### config.mk
export PLATFORM = asap7
export DESIGN_NAME = instr_fetch_flat
export DESIGN_NICKNAME = d
export VERILOG_FILES = /design/src/rtl/glorb_pkg.sv /design/src/rtl/instr_fetch_if.sv /design/src/rtl/fetch_queue.sv /design/src/rtl/instr_fetch.sv /design/src/flat_wrapper.sv
export SDC_FILE = /design/constraint.sdc
export NUM_CORES = 1
export LEC_CHECK = 0
export BUFFER_PORTS_ARGS = -buffer_cell BUFx3_ASAP7_75t_R
export CORE_MARGIN = 0.5
export CORE_UTILIZATION = 57
export CORNER = TC
export DETAILED_ROUTE_END_ITERATION = 12
export PLACE_DENSITY_LB_ADDON = 0.12
export SYNTH_ARGS = -nofsm -noshare
export SYNTH_HDL_FRONTEND = slang
export SYNTH_SLANG_ARGS = --single-unit
### constraint.sdc
# times in ps, capacitances in fF
create_clock -name clk -period 269 [get_ports clk]
set_input_delay 26.9 -clock clk [delete_from_list [all_inputs] [get_ports clk]]
set_output_delay 26.9 -clock clk [all_outputs]
set_load 1 [all_outputs]
### src/rtl/glorb_pkg.sv
// Shared definitions for the glorb fetch path: word widths, fetch state
// encoding and the {pc, data} record carried through the fetch queue.
package glorb_pkg;

    localparam int IW        = 8;
    localparam int IMW       = 4;
    localparam int DEF_DEPTH = 2;

    typedef enum logic {
        IDLE = 1'b0,
        RUN  = 1'b1
    } fetch_state_e;

    typedef struct packed {
        logic [IMW-1:0] pc;
        logic [IW-1:0]  data;
    } fetch_entry_t;

endpackage

### src/rtl/instr_fetch_if.sv
// Fetch-stage bus: control from execute, instruction memory port and the
// decode-side valid/ready handshake. master = fetch stage, slave = its peers.
interface instr_fetch_if;
    import glorb_pkg::*;

    logic           start;
    logic           branch_taken;
    logic [IMW-1:0] branch_target;
    logic           imem_en;
    logic [IMW-1:0] imem_addr;
    logic [IW-1:0]  imem_rdata;
    logic           inst_valid;
    logic           inst_ready;
    logic [IW-1:0]  inst_data;
    logic [IMW-1:0] inst_pc;

    modport master (
        input  start, branch_taken, branch_target, imem_rdata, inst_ready,
        output imem_en, imem_addr, inst_valid, inst_data, inst_pc
    );

    modport slave (
        output start, branch_taken, branch_target, imem_rdata, inst_ready,
        input  imem_en, imem_addr, inst_valid, inst_data, inst_pc
    );

endinterface

### src/rtl/fetch_queue.sv
// Small synchronous FIFO of fetched {pc, data} entries. Flush beats a
// same-cycle push; DEPTH must be a power of two so pointers wrap for free.
module fetch_queue
    import glorb_pkg::*;
#(
    parameter  int DEPTH = DEF_DEPTH,
    localparam int AW    = $clog2(DEPTH),
    localparam int CW    = AW + 1
) (
    input  logic          clk,
    input  logic          rst_n,
    input  logic          push,
    input  fetch_entry_t  push_entry,
    input  logic          pop,
    input  logic          flush,
    output logic [CW-1:0] count,
    output fetch_entry_t  head
);

    fetch_entry_t  mem_q [DEPTH];
    fetch_entry_t  mem_d [DEPTH];
    logic [AW-1:0] wr_ptr_q, wr_ptr_d;
    logic [AW-1:0] rd_ptr_q, rd_ptr_d;
    logic [CW-1:0] count_q, count_d;

    always_comb begin
        mem_d    = mem_q;
        wr_ptr_d = wr_ptr_q;
        rd_ptr_d = rd_ptr_q;
        count_d  = count_q;
        if (flush) begin
            wr_ptr_d = '0;
            rd_ptr_d = '0;
            count_d  = '0;
        end else begin
            if (push) begin
                mem_d[wr_ptr_q] = push_entry;
                wr_ptr_d        = wr_ptr_q + AW'(1);
            end
            if (pop) begin
                rd_ptr_d = rd_ptr_q + AW'(1);
            end
            count_d = count_q + CW'(push) - CW'(pop);
        end
    end

    always_ff @(posedge clk or negedge rst_n) begin
        if (!rst_n) begin
            for (int i = 0; i < DEPTH; i++) begin
                mem_q[i] <= '0;
            end
            wr_ptr_q <= '0;
            rd_ptr_q <= '0;
            count_q  <= '0;
        end else begin
            mem_q    <= mem_d;
            wr_ptr_q <= wr_ptr_d;
            rd_ptr_q <= rd_ptr_d;
            count_q  <= count_d;
        end
    end

    assign count = count_q;
    assign head  = mem_q[rd_ptr_q];

endmodule

### src/rtl/instr_fetch.sv
// Instruction fetch stage: owns the fetch pc, issues reads to a one-cycle
// instruction memory, queues returned words and hands them to decode.
module instr_fetch
    import glorb_pkg::*;
#(
    parameter int DEPTH = DEF_DEPTH
) (
    input  logic          clk,
    input  logic          rst_n,
    instr_fetch_if.master bus
);

    localparam int CW = $clog2(DEPTH) + 1;
    localparam int OW = CW + 1;

    fetch_state_e   state_q, state_d;
    logic [IMW-1:0] fetch_pc_q, fetch_pc_d;
    logic [IMW-1:0] inflight_pc_q, inflight_pc_d;
    logic           inflight_q, inflight_d;
    logic           kill_q, kill_d;

    logic           redirect;
    logic [IMW-1:0] redirect_target;
    logic           inst_valid;
    logic           pop;
    logic           push;
    logic           issue;
    logic [OW-1:0]  occupancy;
    logic [CW-1:0]  q_count;
    fetch_entry_t   q_head;
    fetch_entry_t   push_entry;

    // start while running is treated as a redirect to 0 and wins over a branch
    always_comb begin
        redirect        = (state_q == RUN) && (bus.start || bus.branch_taken);
        redirect_target = bus.start ? '0 : bus.branch_target;
    end

    always_ff @(posedge clk or negedge rst_n) begin
        if (!rst_n) begin
            state_q <= IDLE;
        end else begin
            state_q <= state_d;
        end
    end

    always_comb begin
        state_d = state_q;
        case (state_q)
            IDLE:    if (bus.start) state_d = RUN;
            RUN:     state_d = RUN;
            default: state_d = IDLE;
        endcase
    end

    // Occupancy counts the word still in flight so the queue can never overflow
    always_comb begin
        inst_valid = (q_count != '0) && !redirect;
        pop        = inst_valid && bus.inst_ready;
        occupancy  = OW'(q_count) + OW'(inflight_q) - OW'(pop);
        issue      = (state_q == RUN) && !redirect && (occupancy < OW'(DEPTH));

        bus.imem_en    = issue;
        bus.imem_addr  = fetch_pc_q;
        bus.inst_valid = inst_valid;
        bus.inst_data  = q_head.data;
        bus.inst_pc    = q_head.pc;
    end

    always_comb begin
        fetch_pc_d    = fetch_pc_q;
        inflight_pc_d = inflight_pc_q;
        inflight_d    = issue;
        kill_d        = redirect ? inflight_q : 1'b0;
        if (state_q == IDLE && bus.start) begin
            fetch_pc_d = '0;
        end else if (redirect) begin
            fetch_pc_d = redirect_target;
        end else if (issue) begin
            fetch_pc_d    = fetch_pc_q + IMW'(1);
            inflight_pc_d = fetch_pc_q;
        end
        push            = inflight_q && !kill_q;
        push_entry.pc   = inflight_pc_q;
        push_entry.data = bus.imem_rdata;
    end

    always_ff @(posedge clk or negedge rst_n) begin
        if (!rst_n) begin
            fetch_pc_q    <= '0;
            inflight_pc_q <= '0;
            inflight_q    <= 1'b0;
            kill_q        <= 1'b0;
        end else begin
            fetch_pc_q    <= fetch_pc_d;
            inflight_pc_q <= inflight_pc_d;
            inflight_q    <= inflight_d;
            kill_q        <= kill_d;
        end
    end

    fetch_queue #(
        .DEPTH (DEPTH)
    ) u_queue (
        .clk        (clk),
        .rst_n      (rst_n),
        .push       (push),
        .push_entry (push_entry),
        .pop        (pop),
        .flush      (redirect),
        .count      (q_count),
        .head       (q_head)
    );

endmodule

### src/flat_wrapper.sv
// flat-port wrapper written by rule: the top's interface ports become plain ports
module instr_fetch_flat import glorb_pkg::*;
#(
    parameter int DEPTH = DEF_DEPTH
)
  (clk, rst_n, bus_start, bus_branch_taken, bus_branch_target, bus_imem_rdata, bus_inst_ready, bus_imem_en, bus_imem_addr, bus_inst_valid, bus_inst_data, bus_inst_pc);
  instr_fetch_if bus_i ();
  input  logic clk;
  input  logic rst_n;
  input wire logic [$bits(bus_i.start)-1:0] bus_start;
  input wire logic [$bits(bus_i.branch_taken)-1:0] bus_branch_taken;
  input wire logic [$bits(bus_i.branch_target)-1:0] bus_branch_target;
  input wire logic [$bits(bus_i.imem_rdata)-1:0] bus_imem_rdata;
  input wire logic [$bits(bus_i.inst_ready)-1:0] bus_inst_ready;
  output wire logic [$bits(bus_i.imem_en)-1:0] bus_imem_en;
  output wire logic [$bits(bus_i.imem_addr)-1:0] bus_imem_addr;
  output wire logic [$bits(bus_i.inst_valid)-1:0] bus_inst_valid;
  output wire logic [$bits(bus_i.inst_data)-1:0] bus_inst_data;
  output wire logic [$bits(bus_i.inst_pc)-1:0] bus_inst_pc;
  assign bus_i.start = bus_start;
  assign bus_i.branch_taken = bus_branch_taken;
  assign bus_i.branch_target = bus_branch_target;
  assign bus_i.imem_rdata = bus_imem_rdata;
  assign bus_i.inst_ready = bus_inst_ready;
  assign bus_imem_en = bus_i.imem_en;
  assign bus_imem_addr = bus_i.imem_addr;
  assign bus_inst_valid = bus_i.inst_valid;
  assign bus_inst_data = bus_i.inst_data;
  assign bus_inst_pc = bus_i.inst_pc;
  instr_fetch #(.DEPTH(DEPTH)) u_core (.clk(clk), .rst_n(rst_n), .bus(bus_i));
endmodule
* Word level (Yosys, flattened, before mapping)
Cells that the tools add are included.
W data, S select, Z words.
** Cells by class
- Bitwise gates (word level) :: 5
- Reductions and logical operators :: 17
- $lt $le $gt $ge :: 4
- Add/sub/neg operators :: 7
- Mux-type cells :: 18
** Operator list (number)
- $mux W12 :: 4
- $bwmux W24 :: 1
- $mux W4 :: 4
- $demux W12 S1 :: 1
- $logic_and A1 B1 Y1 :: 8
- $mux W1 :: 6
- $reduce_bool A2 Y1 :: 3
- $add A4 B1 Y4 const B :: 1
- $ge A2 B2 Y1 const B :: 2
- $not A1 Y2 :: 2
- $add A2 B1 Y3 :: 1
- $lt A3 B2 Y1 const B :: 1
- $not A1 Y1 :: 3
- $reduce_and A3 Y1 :: 1
- $reduce_bool A3 Y1 :: 1
- $sub A3 B1 Y3 :: 1
- $add A1 B1 Y1 const B :: 2
- $add A2 B1 Y2 :: 1
- $logic_not A1 Y1 :: 2
- $lt A2 B1 Y1 const B :: 1
- $mux W2 :: 1
- $pmux W1 S2 :: 1
- $reduce_and A2 Y1 :: 1
- $sub A2 B1 Y2 :: 1
- $logic_or A1 B1 Y1 :: 1
** Word-level totals
- Output and inout port bits :: 18
- Bits of input ports :: 17
- Word-level logic and storage cells :: 63
- Bits in registers :: 39

* Logic depth before layout (Yosys ltp)
Gate-level depths: netlist (run 1).
- Depth in word-level cells :: 11
- Depth in mapped cells :: 7
- Gate-level depth less buffers :: 5

* Hierarchy
Synthesis (run 1) repeated with hierarchy kept, for this count alone.
** Unflattened totals
- Cell total of the unflattened synthesis :: 214
- Area, all modules :: 30.166 µm²
** By module, submodules not included
- fetch_queue :: area an instance 20.631 µm², cells an instance 142, seq. area each 10.614 µm², times used 1
- instr_fetch :: area an instance 9.535 µm², cells an instance 72, seq. area each 4.170 µm², times used 1

* Least setup slack after synthesis (run 1)
OpenSTA, ideal clock, no wires.
- Kind :: register to register
- Start point :: register u_core.u_queue.count_q[0] (netlist: u_core.u_queue.count[0])
- End point :: register u_core.fetch_pc_q[0] (netlist: u_core.bus.imem_addr[0])
- Arrival :: 231.8 ps
- Required time :: 250.1 ps
- Slack :: 18.3 ps
- Stages on the path, launching flop included :: 7
- Period minus slack after synthesis :: 250.7 ps
- Cells stage by stage :: DFFASRHQNx1 NAND2x1 OA211x2 OAI21x1 BUFx3 AO21x1 OA21x2
** On the way
- Longest elaborated chain between the ends :: 7
- Elaborated cells on any way between the ends :: 8
** Ends and longest elaborated chain
- from (decl) :: RTL line fetch_queue.sv:24 : logic [CW-1:0] count_q, count_d;
- from (signal assigned) :: RTL line fetch_queue.sv:59 : count_q <= count_d;
- parallel branches: the longest is 3 deep, another holds $add A2 B1 Y3
- $sub A3 B1 Y3 * :: RTL line instr_fetch.sv:60 : occupancy = OW'(q_count) + OW'(inflight_q) - OW'(pop);
- $lt A3 B2 Y1 * :: RTL line instr_fetch.sv:61 : issue = (state_q == RUN) && !redirect && (occupancy < OW'(DEPTH));
- $logic_and A1 B1 Y1 * :: RTL line instr_fetch.sv:61
- $reduce_bool A3 Y1 (no line) *
- to (signal assigned) :: RTL line instr_fetch.sv:95 : fetch_pc_q <= fetch_pc_d;
- to (decl) :: RTL line instr_fetch.sv:17 : logic [IMW-1:0] fetch_pc_q, fetch_pc_d;
Mark *: on every way between the ends.
A chain may end at the register's enable or synchronous reset.

* Final worst setup path (run 1)
- Start point :: register u_core.u_queue.count_q[1] (netlist: u_core.u_queue.count[1])
- End point :: output port bus_imem_en
** On the way
- Longest elaborated chain between the ends :: 6
- Elaborated cells on any way between the ends :: 7
** Ends and longest elaborated chain
- parallel branches: the longest is 3 deep, another holds $add A2 B1 Y3
- $sub A3 B1 Y3 * :: RTL line instr_fetch.sv:60
- $lt A3 B2 Y1 * :: RTL line instr_fetch.sv:61
- $logic_and A1 B1 Y1 * :: RTL line instr_fetch.sv:61
- to (decl) :: RTL line flat_wrapper.sv:15 : output wire logic [$bits(bus_i.imem_en)-1:0] bus_imem_en;
Marked as above.

==> reports/summary.json, run 1 <==
{
  "result_of_the_run": "finished with violations",
  "violations": "negative setup slack",
  "globalRoute.totalOverflow": 0,
  "max-clock-path-buffers": 2,
  "dr.first_iter.drc_count": 46,
  "place_worst_setup_slack_ps": 12.83,
  "leakage_component_of_the_power_nw": 27.94,
  "reg2reg_depth": 8,
  "slew-limit-headroom_pct": 63.96,
  "final.hold.worst_slack_ps": 5.973,
  "tritoncts.num_buffers": 5,
  "final_max_slew_viol_count": 0,
  "syn_inst": 201,
  "dp_hpwl_um": 338,
  "clk-insertion-delay-late_ps": 53,
  "vdd.ir_drop.worst_v": 0.002840,
  "initial_core_util_pct": 58.92,
  "relative_area_change_from_synthesis_to_final_layout_pct": 26.85,
  "detail_route.drc_violations": 0,
  "critical_path.endpoint_type": "output pin",
  "setup_viol": 1,
  "critical_path.cell_chain": "BUFx3 -> AO21x1 -> AND3x1 -> OAI21x1 -> INVx1 -> BUFx3",
  "finalWeightedCongestion": 0.5148,
  "crit_path_max_fanout": 3,
  "grt_max_degree": 40,
  "grt_util_all_layers_pct": 9.611,
  "synth.cell_area_um2": 29.48,
  "yosys_warnings": 1,
  "sequential_area_share_after_synthesis_pct": 50.15,
  "totalWireLength_um": 477,
  "layout.cells.most_common": "BUFx3",
  "worstPathRequired_ps": 242,
  "port-buffer-count": 34,
  "tightest_slew_ps": 115.3,
  "detail_routed_net_length_per_standard_cell_um": 1.371,
  "top_level_ports": 35,
  "cell_at_the_root_of_the_clock_tree": "BUFx2",
  "final.setup.worst_slack_ps": -1.628,
  "via_count_of_the_first_global_routing_pass": 1926,
  "timing.critical_path.from_type": "flop",
  "timing.critical_path.mode_cell": "BUFx3",
  "clock_skew_ps": 5.167,
  "timing.fmax_mhz": 3695,
  "tritoncts": "done",
  "via_count": 2040,
  "viasPerCell": 5.862,
  "synth_area_per_cell_um2": 0.1467,
  "maxCapViolCount": 0,
  "number_of_hold_violations_in_the_final_report": 0,
  "dieArea_um2": 67.09,
  "grt_pass1_wl_um": 816,
  "min-delay-path-class": "in -> reg",
  "final_layout_size_suffix_gt1_share_pct": 41.22,
  "clock-sinks": 39,
  "die-width_um": 8.191,
  "hold-path-cell-count": 3,
  "critPathKind": "reg -> out",
  "synth.distinct_cells": 29,
  "timing.critical_path.arrival_ps": 244,
  "htree_levels": 2,
  "critPathSlowestCell": "DFFASRHQNx1",
  "instances_no_fill": 348,
  "critical_path.max_stage_delay_ps": 73,
  "leading_cell_types_in_the_layout_fill_and_taps_excluded": "45 x BUFx3, 39 x DFFASRHQNx1, 39 x TIEHIx1, 27 x NAND2x1, 24 x OA21x2",
  "cell_total_after_placement": 323,
  "antenna_cells_inserted": 0,
  "unrepaired_setup_endpoints_after_global_routing": "true",
  "finish.net_count": 313,
  "core_um2": 50.04,
  "ys_ff_latch": 39,
  "power_per_cell_area_mw_per_mm2": 10800,
  "placement_rows": 26,
  "ant_nets": 0,
  "timing.final.crit_period_ps": 270.6,
  "dr.pass1.iters": 2,
  "floorplan.die.height_um": 8.191,
  "final.period_utilization_pct": 100.6,
  "clk_transition_reported_paths_ps": 34
}
worst max-delay path: cells and delay by family, from the launching register on:
kind	cells	cell delay, ps
buf+inv	3	58
compound gates	2	31
simple gates	1	28
flops	1	73
worst paths after layout:
path                                               start                        to  slack, ps
worst max-delay path             u_core.u_queue.count[1]               bus_imem_en         -2
worst min-delay path                   bus_imem_rdata[4]  u_core.u_queue.mem_q[16]          6
worst max register to register   u_core.u_queue.count[1]   u_core.inflight_pc_q[0]          7
worst min register to register  u_core.u_queue.mem_q[23]  u_core.u_queue.mem_q[23]         57
max in group asynchronous                          rst_n  u_core.u_queue.mem_q[15]        221
min in group asynchronous                          rst_n   u_core.bus.imem_addr[3]         17
synthesized netlist by cell type:
| master | count | area, um^2 |
|---|---|---|
| AO21x1 | 18 | 1.575 |
| NAND2x2 | 1 | 0.1458 |
| OR4x1 | 1 | 0.1021 |
| BUFx3 | 1 | 0.08748 |
| INVx1 | 21 | 0.9185 |
| AND3x1 | 5 | 0.4374 |
| OR2x6 | 1 | 0.1750 |
| OA211x2 | 1 | 0.1166 |
| INVx2 | 1 | 0.05832 |
| OR3x1 | 4 | 0.3499 |
| AND5x1 | 1 | 0.1166 |
| OR2x2 | 1 | 0.08748 |
| BUFx12f | 1 | 0.2624 |
| BUFx6f | 2 | 0.2916 |
| AND4x2 | 2 | 0.2333 |
| AO32x1 | 3 | 0.3499 |
| XNOR2x2 | 3 | 0.4811 |
| AOI21x1 | 5 | 0.5832 |
| OAI21x1 | 2 | 0.2333 |
| BUFx2 | 4 | 0.2916 |
| TIEHIx1 | 1 | 0.04374 |
| OA21x2 | 24 | 2.449 |
| AO21x2 | 5 | 0.5103 |
| DFFASRHQNx1 | 39 | 14.78 |
| AO33x2 | 1 | 0.1458 |
| NOR2x1 | 8 | 0.6998 |
| NAND2x1 | 27 | 2.362 |
| AND4x1 | 1 | 0.1021 |
| AND2x2 | 17 | 1.487 |
area by class of cell:
class,instances,area [um^2]
Sequential cell,39,14.78
Multi-Input combinational cell,131,12.74
Fill cell,258,12.64
Timing Repair Buffer,58,4.928
Tie cell,39,1.706
Tap cell,52,1.516
Inverter,22,0.9769
Clock buffer,7,0.7436
state kept, by name, summed over array words and instances, names as in the netlist:
signal / cells
u_core.bus.imem_addr: 4
u_core.inflight_pc_q: 4
u_core.inflight_q: 1
u_core.kill_q: 1
u_core.state_q: 1
u_core.u_queue.count: 2
u_core.u_queue.mem_q: 24
u_core.u_queue.rd_ptr_q: 1
u_core.u_queue.wr_ptr_q: 1
metrics by stage:
step	total power, mW	cell area [um^2]	setup TNS (ps)	utilization (%)
floorplan	0.2644	31.14	0	-
global placement	0.3038	35.23	0	70.40
detailed placement	0.3047	35.23	0	70.40
CTS	0.4048	37.21	0	74.36
global route	0.4167	37.40	-13.43	74.74
finish	0.4039	37.40	-1.628	74.74
layer usage:
layer	global-route usage (%)	up-vias	wire length [um]
M6	0	0	0
M4	3.083	26	34
M1	-	810	-
M3	19.80	101	248
M7	0	-	0
M2	20.32	1103	175
M5	4.000	0	20
repair_timing:
action	4_1_cts	5_1_grt
gates resized for setup	0	1
setup buffers	5	1
hold endpoints to repair	49	7
pin swaps	1	0
endpoints found under the setup margin	1	4
hold buffers	11	1
logic make-up (layout without fill, tap and decap cells):
group                     after synthesis  after routing  synth area share [%]
AOI/OAI and AO/OA                      59             59                 20.23
xor gates and xnor gates                3              3                 1.632
buffers and inverters                  30             87                 6.479
DFF                                    39             39                 50.15
other                                   1             39                0.1484
and+or+nand+nor                        69             69                 21.36
report_power, final:
group          total (mW)  switching, mW  internal (mW)
combinational       0.124         0.0485         0.0750
clock               0.100         0.0531         0.0469
sequential          0.180         0.0198          0.161
Power figures use the tool's default switching activity.
==> inputs of run 2 (changes only) <==
--- a/config.mk
+++ b/config.mk
@@ -6,9 +6,12 @@
 export NUM_CORES = 1
 export LEC_CHECK = 0
 export BUFFER_PORTS_ARGS = -buffer_cell BUFx3_ASAP7_75t_R
+export CELL_PAD_IN_SITES_DETAIL_PLACEMENT = 1
+export CELL_PAD_IN_SITES_GLOBAL_PLACEMENT = 2
 export CORE_MARGIN = 0.5
-export CORE_UTILIZATION = 57
+export CORE_UTILIZATION = 38
 export CORNER = TC
+export CTS_CLUSTER_DIAMETER = 10
 export DETAILED_ROUTE_END_ITERATION = 12
 export PLACE_DENSITY_LB_ADDON = 0.12
 export SYNTH_ARGS = -nofsm -noshare
==> run 2 against run 1 <==
The flow now finishes without violations. Highest routed layer unchanged. Routed wire length is 11% higher. First-iteration DRC count is 67% lower. Fmax is 1.6% higher. Sequential share of layout area is 0.90 points lower. Largest power group unchanged.
==> reports/summary.json, run 2 (synthesis gave the netlist of run 1 again) <==
{
  "relative_area_change_from_synthesis_to_final_layout": {"value": 29.82, "unit": "%", "change": "was 26.85%"},
  "clk_transition_reported_paths": {"value": 38, "unit": "ps", "change": "was 34 ps"},
  "globalRoute.busiestLayer": {"value": "M2", "change": "unchanged"},
  "via_count_of_the_first_global_routing_pass": {"value": 2011, "change": "was 1,926"},
  "slew-limit-headroom": {"value": 68.23, "unit": "%", "change": "was 63.96%"},
  "clock_skew": {"value": 5.378, "unit": "ps", "change": "was 5.167 ps"},
  "timing.final.crit_period": {"value": 266.4, "unit": "ps", "change": "was 270.6 ps"},
  "antenna_cells_inserted": {"value": 0, "change": "unchanged"},
  "dr.pass1.iters": {"value": 2, "change": "unchanged"},
  "clk-insertion-delay-late": {"value": 53, "unit": "ps", "change": "about the same"},
  "critPathSlowestCell": {"value": "DFFASRHQNx1", "change": "unchanged"},
  "tightest_slew": {"value": 101.7, "unit": "ps", "change": "was 115.3 ps"},
  "critical_path.top_delay_family": {"value": "flip-flops", "change": "unchanged"},
  "dieArea": {"value": 96.20, "unit": "um^2", "change": "was 67.09 um^2"},
  "power_per_cell_area": {"value": 11140, "unit": "mW/mm^2", "change": "was 10,800 mW/mm^2"},
  "placement_rows": {"value": 32, "change": "was 26"},
  "grt_util_all_layers": {"value": 7.206, "unit": "%", "change": "was 9.611%"},
  "vdd.ir_drop.worst": {"value": 0.003495, "unit": "V", "change": "was 0.002840 V"},
  "internal_power": {"value": 0.3020, "unit": "mW", "change": "was 0.2826 mW"},
  "net-switching-power": {"value": 0.1246, "unit": "mW", "change": "was 0.1213 mW"},
  "tritoncts.num_buffers": {"value": 5, "change": "unchanged"},
  "dr_wl_m3": {"value": 270, "unit": "um", "change": "was 248 um"},
  "sequentialPowerShare": {"value": 42.2, "unit": "%", "change": "was 44.7%"},
  "result_of_the_run": {"value": "completed", "change": "was finished with violations"},
  "groute.layer.m2.usage": {"value": 15.84, "unit": "%", "change": "was 20.32%"},
  "comb_power_share": {"value": 29.3, "unit": "%", "change": "was 30.6%"},
  "timing.critical_path.arrival": {"value": 240, "unit": "ps", "change": "was 244 ps"},
  "leakage_component_of_the_power": {"value": 28.51, "unit": "nW", "change": "was 27.94 nW"},
  "grtUsagem3": {"value": 14.58, "unit": "%", "change": "was 19.80%"},
  "m4RoutedLength": {"value": 32, "unit": "um", "change": "was 34 um"},
  "clock-sinks": {"value": 39, "change": "unchanged"},
  "floorplan.die.height": {"value": 9.808, "unit": "um", "change": "was 8.191 um"},
  "initial_core_util": {"value": 39.00, "unit": "%", "change": "was 58.92%"},
  "grt_use_m4": {"value": 2.184, "unit": "%", "change": "was 3.083%"},
  "dr.first_iter.drc_count": {"value": 15, "change": "was 46"},
  "final_max_slew_viol_count": {"value": 0, "change": "unchanged"},
  "grt_max_degree": {"value": 34, "change": "was 40"},
  "ant_nets": {"value": 0, "change": "unchanged"},
  "timing.fmax": {"value": 3753, "unit": "MHz", "change": "was 3695 MHz"},
  "crit_path_max_fanout": {"value": 4, "change": "was 3"},
  "critical_path.max_stage_delay": {"value": 75, "unit": "ps", "change": "was 73 ps"},
  "wl_m2": {"value": 209, "unit": "um", "change": "was 175 um"},
  "maxCapViolCount": {"value": 0, "change": "unchanged"},
  "number_of_hold_violations_in_the_final_report": {"value": 0, "change": "unchanged"},
  "top_level_ports": {"value": 35, "change": "unchanged"},
  "detail_routed_net_length_per_standard_cell": {"value": 1.455, "unit": "um", "change": "was 1.371 um"},
  "timing.critical_path.from_type": {"value": "flop", "change": "unchanged"},
  "dp_hpwl": {"value": 370.5, "unit": "um", "change": "was 338 um"},
  "critical_path.cell_chain": {"value": "NAND2x1 -> OA211x2 -> OAI21x1 -> INVx1 -> BUFx3", "change": "was BUFx3 -> AO21x1 -> AND3x1 -> OAI21x1 -> INVx1 -> BUFx3"},
  "biggest_register": {"value": "u_core.u_queue.mem_q", "change": "unchanged"},
  "power.share.clock": {"value": 28.5, "unit": "%", "change": "was 24.8%"},
  "final.period_utilization": {"value": 99.05, "unit": "%", "change": "was 100.6%"},
  "tritoncts": {"value": "done", "change": "unchanged"},
  "port-buffer-count": {"value": 34, "change": "unchanged"},
  "netSwitchingFraction": {"value": 29.20, "unit": "%", "change": "was 30.03%"},
  "min-delay-path-class": {"value": "in -> reg", "change": "unchanged"},
  "viasPerCell": {"value": 5.723, "change": "was 5.862"},
  "place_worst_setup_slack": {"value": 23.32, "unit": "ps", "change": "was 12.83 ps"},
  "largest_register_ffs": {"value": 24, "change": "unchanged"},
  "via_count": {"value": 2089, "change": "was 2,040"},
  "critical_path.endpoint_type": {"value": "output pin", "change": "unchanged"},
  "finish.net_count": {"value": 317, "change": "was 313"},
  "final_layout_size_suffix_gt1_share": {"value": 42.19, "unit": "%", "change": "was 41.22%"},
  "max-clock-path-buffers": {"value": 2, "change": "unchanged"},
  "final.hold.worst_slack": {"value": 2.458, "unit": "ps", "change": "was 5.973 ps"},
  "critPathKind": {"value": "reg -> out", "change": "unchanged"},
  "unrepaired_setup_endpoints_after_global_routing": {"value": "true", "change": "unchanged"},
  "totalWireLength": {"value": 531, "unit": "um", "change": "was 477 um"},
  "grt_pass1_wl": {"value": 881, "unit": "um", "change": "was 816 um"},
  "cell_at_the_root_of_the_clock_tree": {"value": "BUFx2", "change": "unchanged"},
  "core": {"value": 75.58, "unit": "um^2", "change": "was 50.04 um^2"},
  "setup_viol": {"value": 0, "change": "was 1"},
  "finalWeightedCongestion": {"value": 0.4980, "change": "was 0.5148"},
  "htree_levels": {"value": 2, "change": "unchanged"},
  "detail_route.drc_violations": {"value": 0, "change": "unchanged"},
  "worst-path-buf-inv": {"value": 2, "change": "was 3"},
  "globalRoute.totalOverflow": {"value": 0, "change": "unchanged"},
  "leading_cell_types_in_the_layout_fill_and_taps_excluded": {"value": "45 x BUFx3, 39 x DFFASRHQNx1, 39 x TIEHIx1, 27 x NAND2x1, 24 x OA21x2", "change": "unchanged"},
  "final.setup.worst_slack": {"value": 2.552, "unit": "ps", "change": "was -1.628 ps"},
  "die-width": {"value": 9.808, "unit": "um", "change": "was 8.191 um"},
  "worstPathRequired": {"value": 242, "unit": "ps", "change": "about the same"},
  "post_layout_utilization_of_the_core": {"value": 50.64, "unit": "%", "change": "was 74.74%"},
  "layout.cells.most_common": {"value": "BUFx3", "change": "unchanged"}
}
## run 2: routing by layer
layer	vias up	part of all wire, %
M7	-	0
M3	82	51
M4	26	6.0
M6	0	0
M1	819	-
M5	0	3.8
M2	1162	39
## run 2: layout make-up
type | instances | area (um^2)
tap | 64 | 1.866
inverter | 22 | 0.9769
timing repair buffer | 62 | 5.220
fill | 550 | 37.31
tie | 39 | 1.706
sequential | 39 | 14.78
clock buffer | 8 | 0.9769
multi-input combinational | 131 | 12.74
## run 2: repair_timing
action | CTS | global route
pin swaps | 1 | 1
hold buffers | 13 | 3
gates resized for setup | 1 | 0
setup buffers | 1 | 4
endpoints found under the setup margin | 8 | 12
hold endpoints to repair | 49 | 3
## run 2: metrics by stage
stage / instances / setup TNS, ps / area, um^2 / power, mW
finish: 365 / 0 / 38.27 / 0.4265
global route: 365 / -8.877 / 38.27 / 0.4432
CTS: 358 / -2.060 / 37.70 / 0.4291
detailed placement: 336 / 0 / 35.66 / 0.3058
global placement: 336 / 0 / 35.66 / 0.3047
floorplan: 239 / 0 / 31.14 / 0.2644
## run 2: final timing paths
path,cells past startpoint,endpoint,slack (ps),from
setup / recovery,5,bus_imem_en,3,u_core.u_queue.count[1]
hold / removal,3,u_core.u_queue.mem_q[17],2,bus_imem_rdata[5]
setup reg to reg,7,u_core.inflight_pc_q[1],14,u_core.u_queue.count[1]
hold reg to reg,1,u_core.u_queue.mem_q[23],56,u_core.u_queue.mem_q[23]
max in group asynchronous,4,u_core.inflight_pc_q[3],185,rst_n
min in group asynchronous,3,u_core.u_queue.mem_q[16],11,rst_n
## run 2: worst register-to-register path: cells and delay by family (launching register included)
| family | cells | stage delay (ps) |
|---|---|---|
| flip-flops | 1 | 77 |
| AO/OA/AOI/OAI | 3 | 70 |
| buffers and inverters | 2 | 53 |
| AND/OR/NAND/NOR | 2 | 38 |
## run 2: power by group through the flow
stage | Clock, mW | Combinational [mW] | Sequential [mW]
finish | 0.122 | 0.125 | 0.180
global route | 0.129 | 0.133 | 0.182
CTS | 0.124 | 0.125 | 0.180
detailed placement | 0 | 0.121 | 0.185
global placement | 0 | 0.120 | 0.185
floorplan | 0 | 0.0819 | 0.183
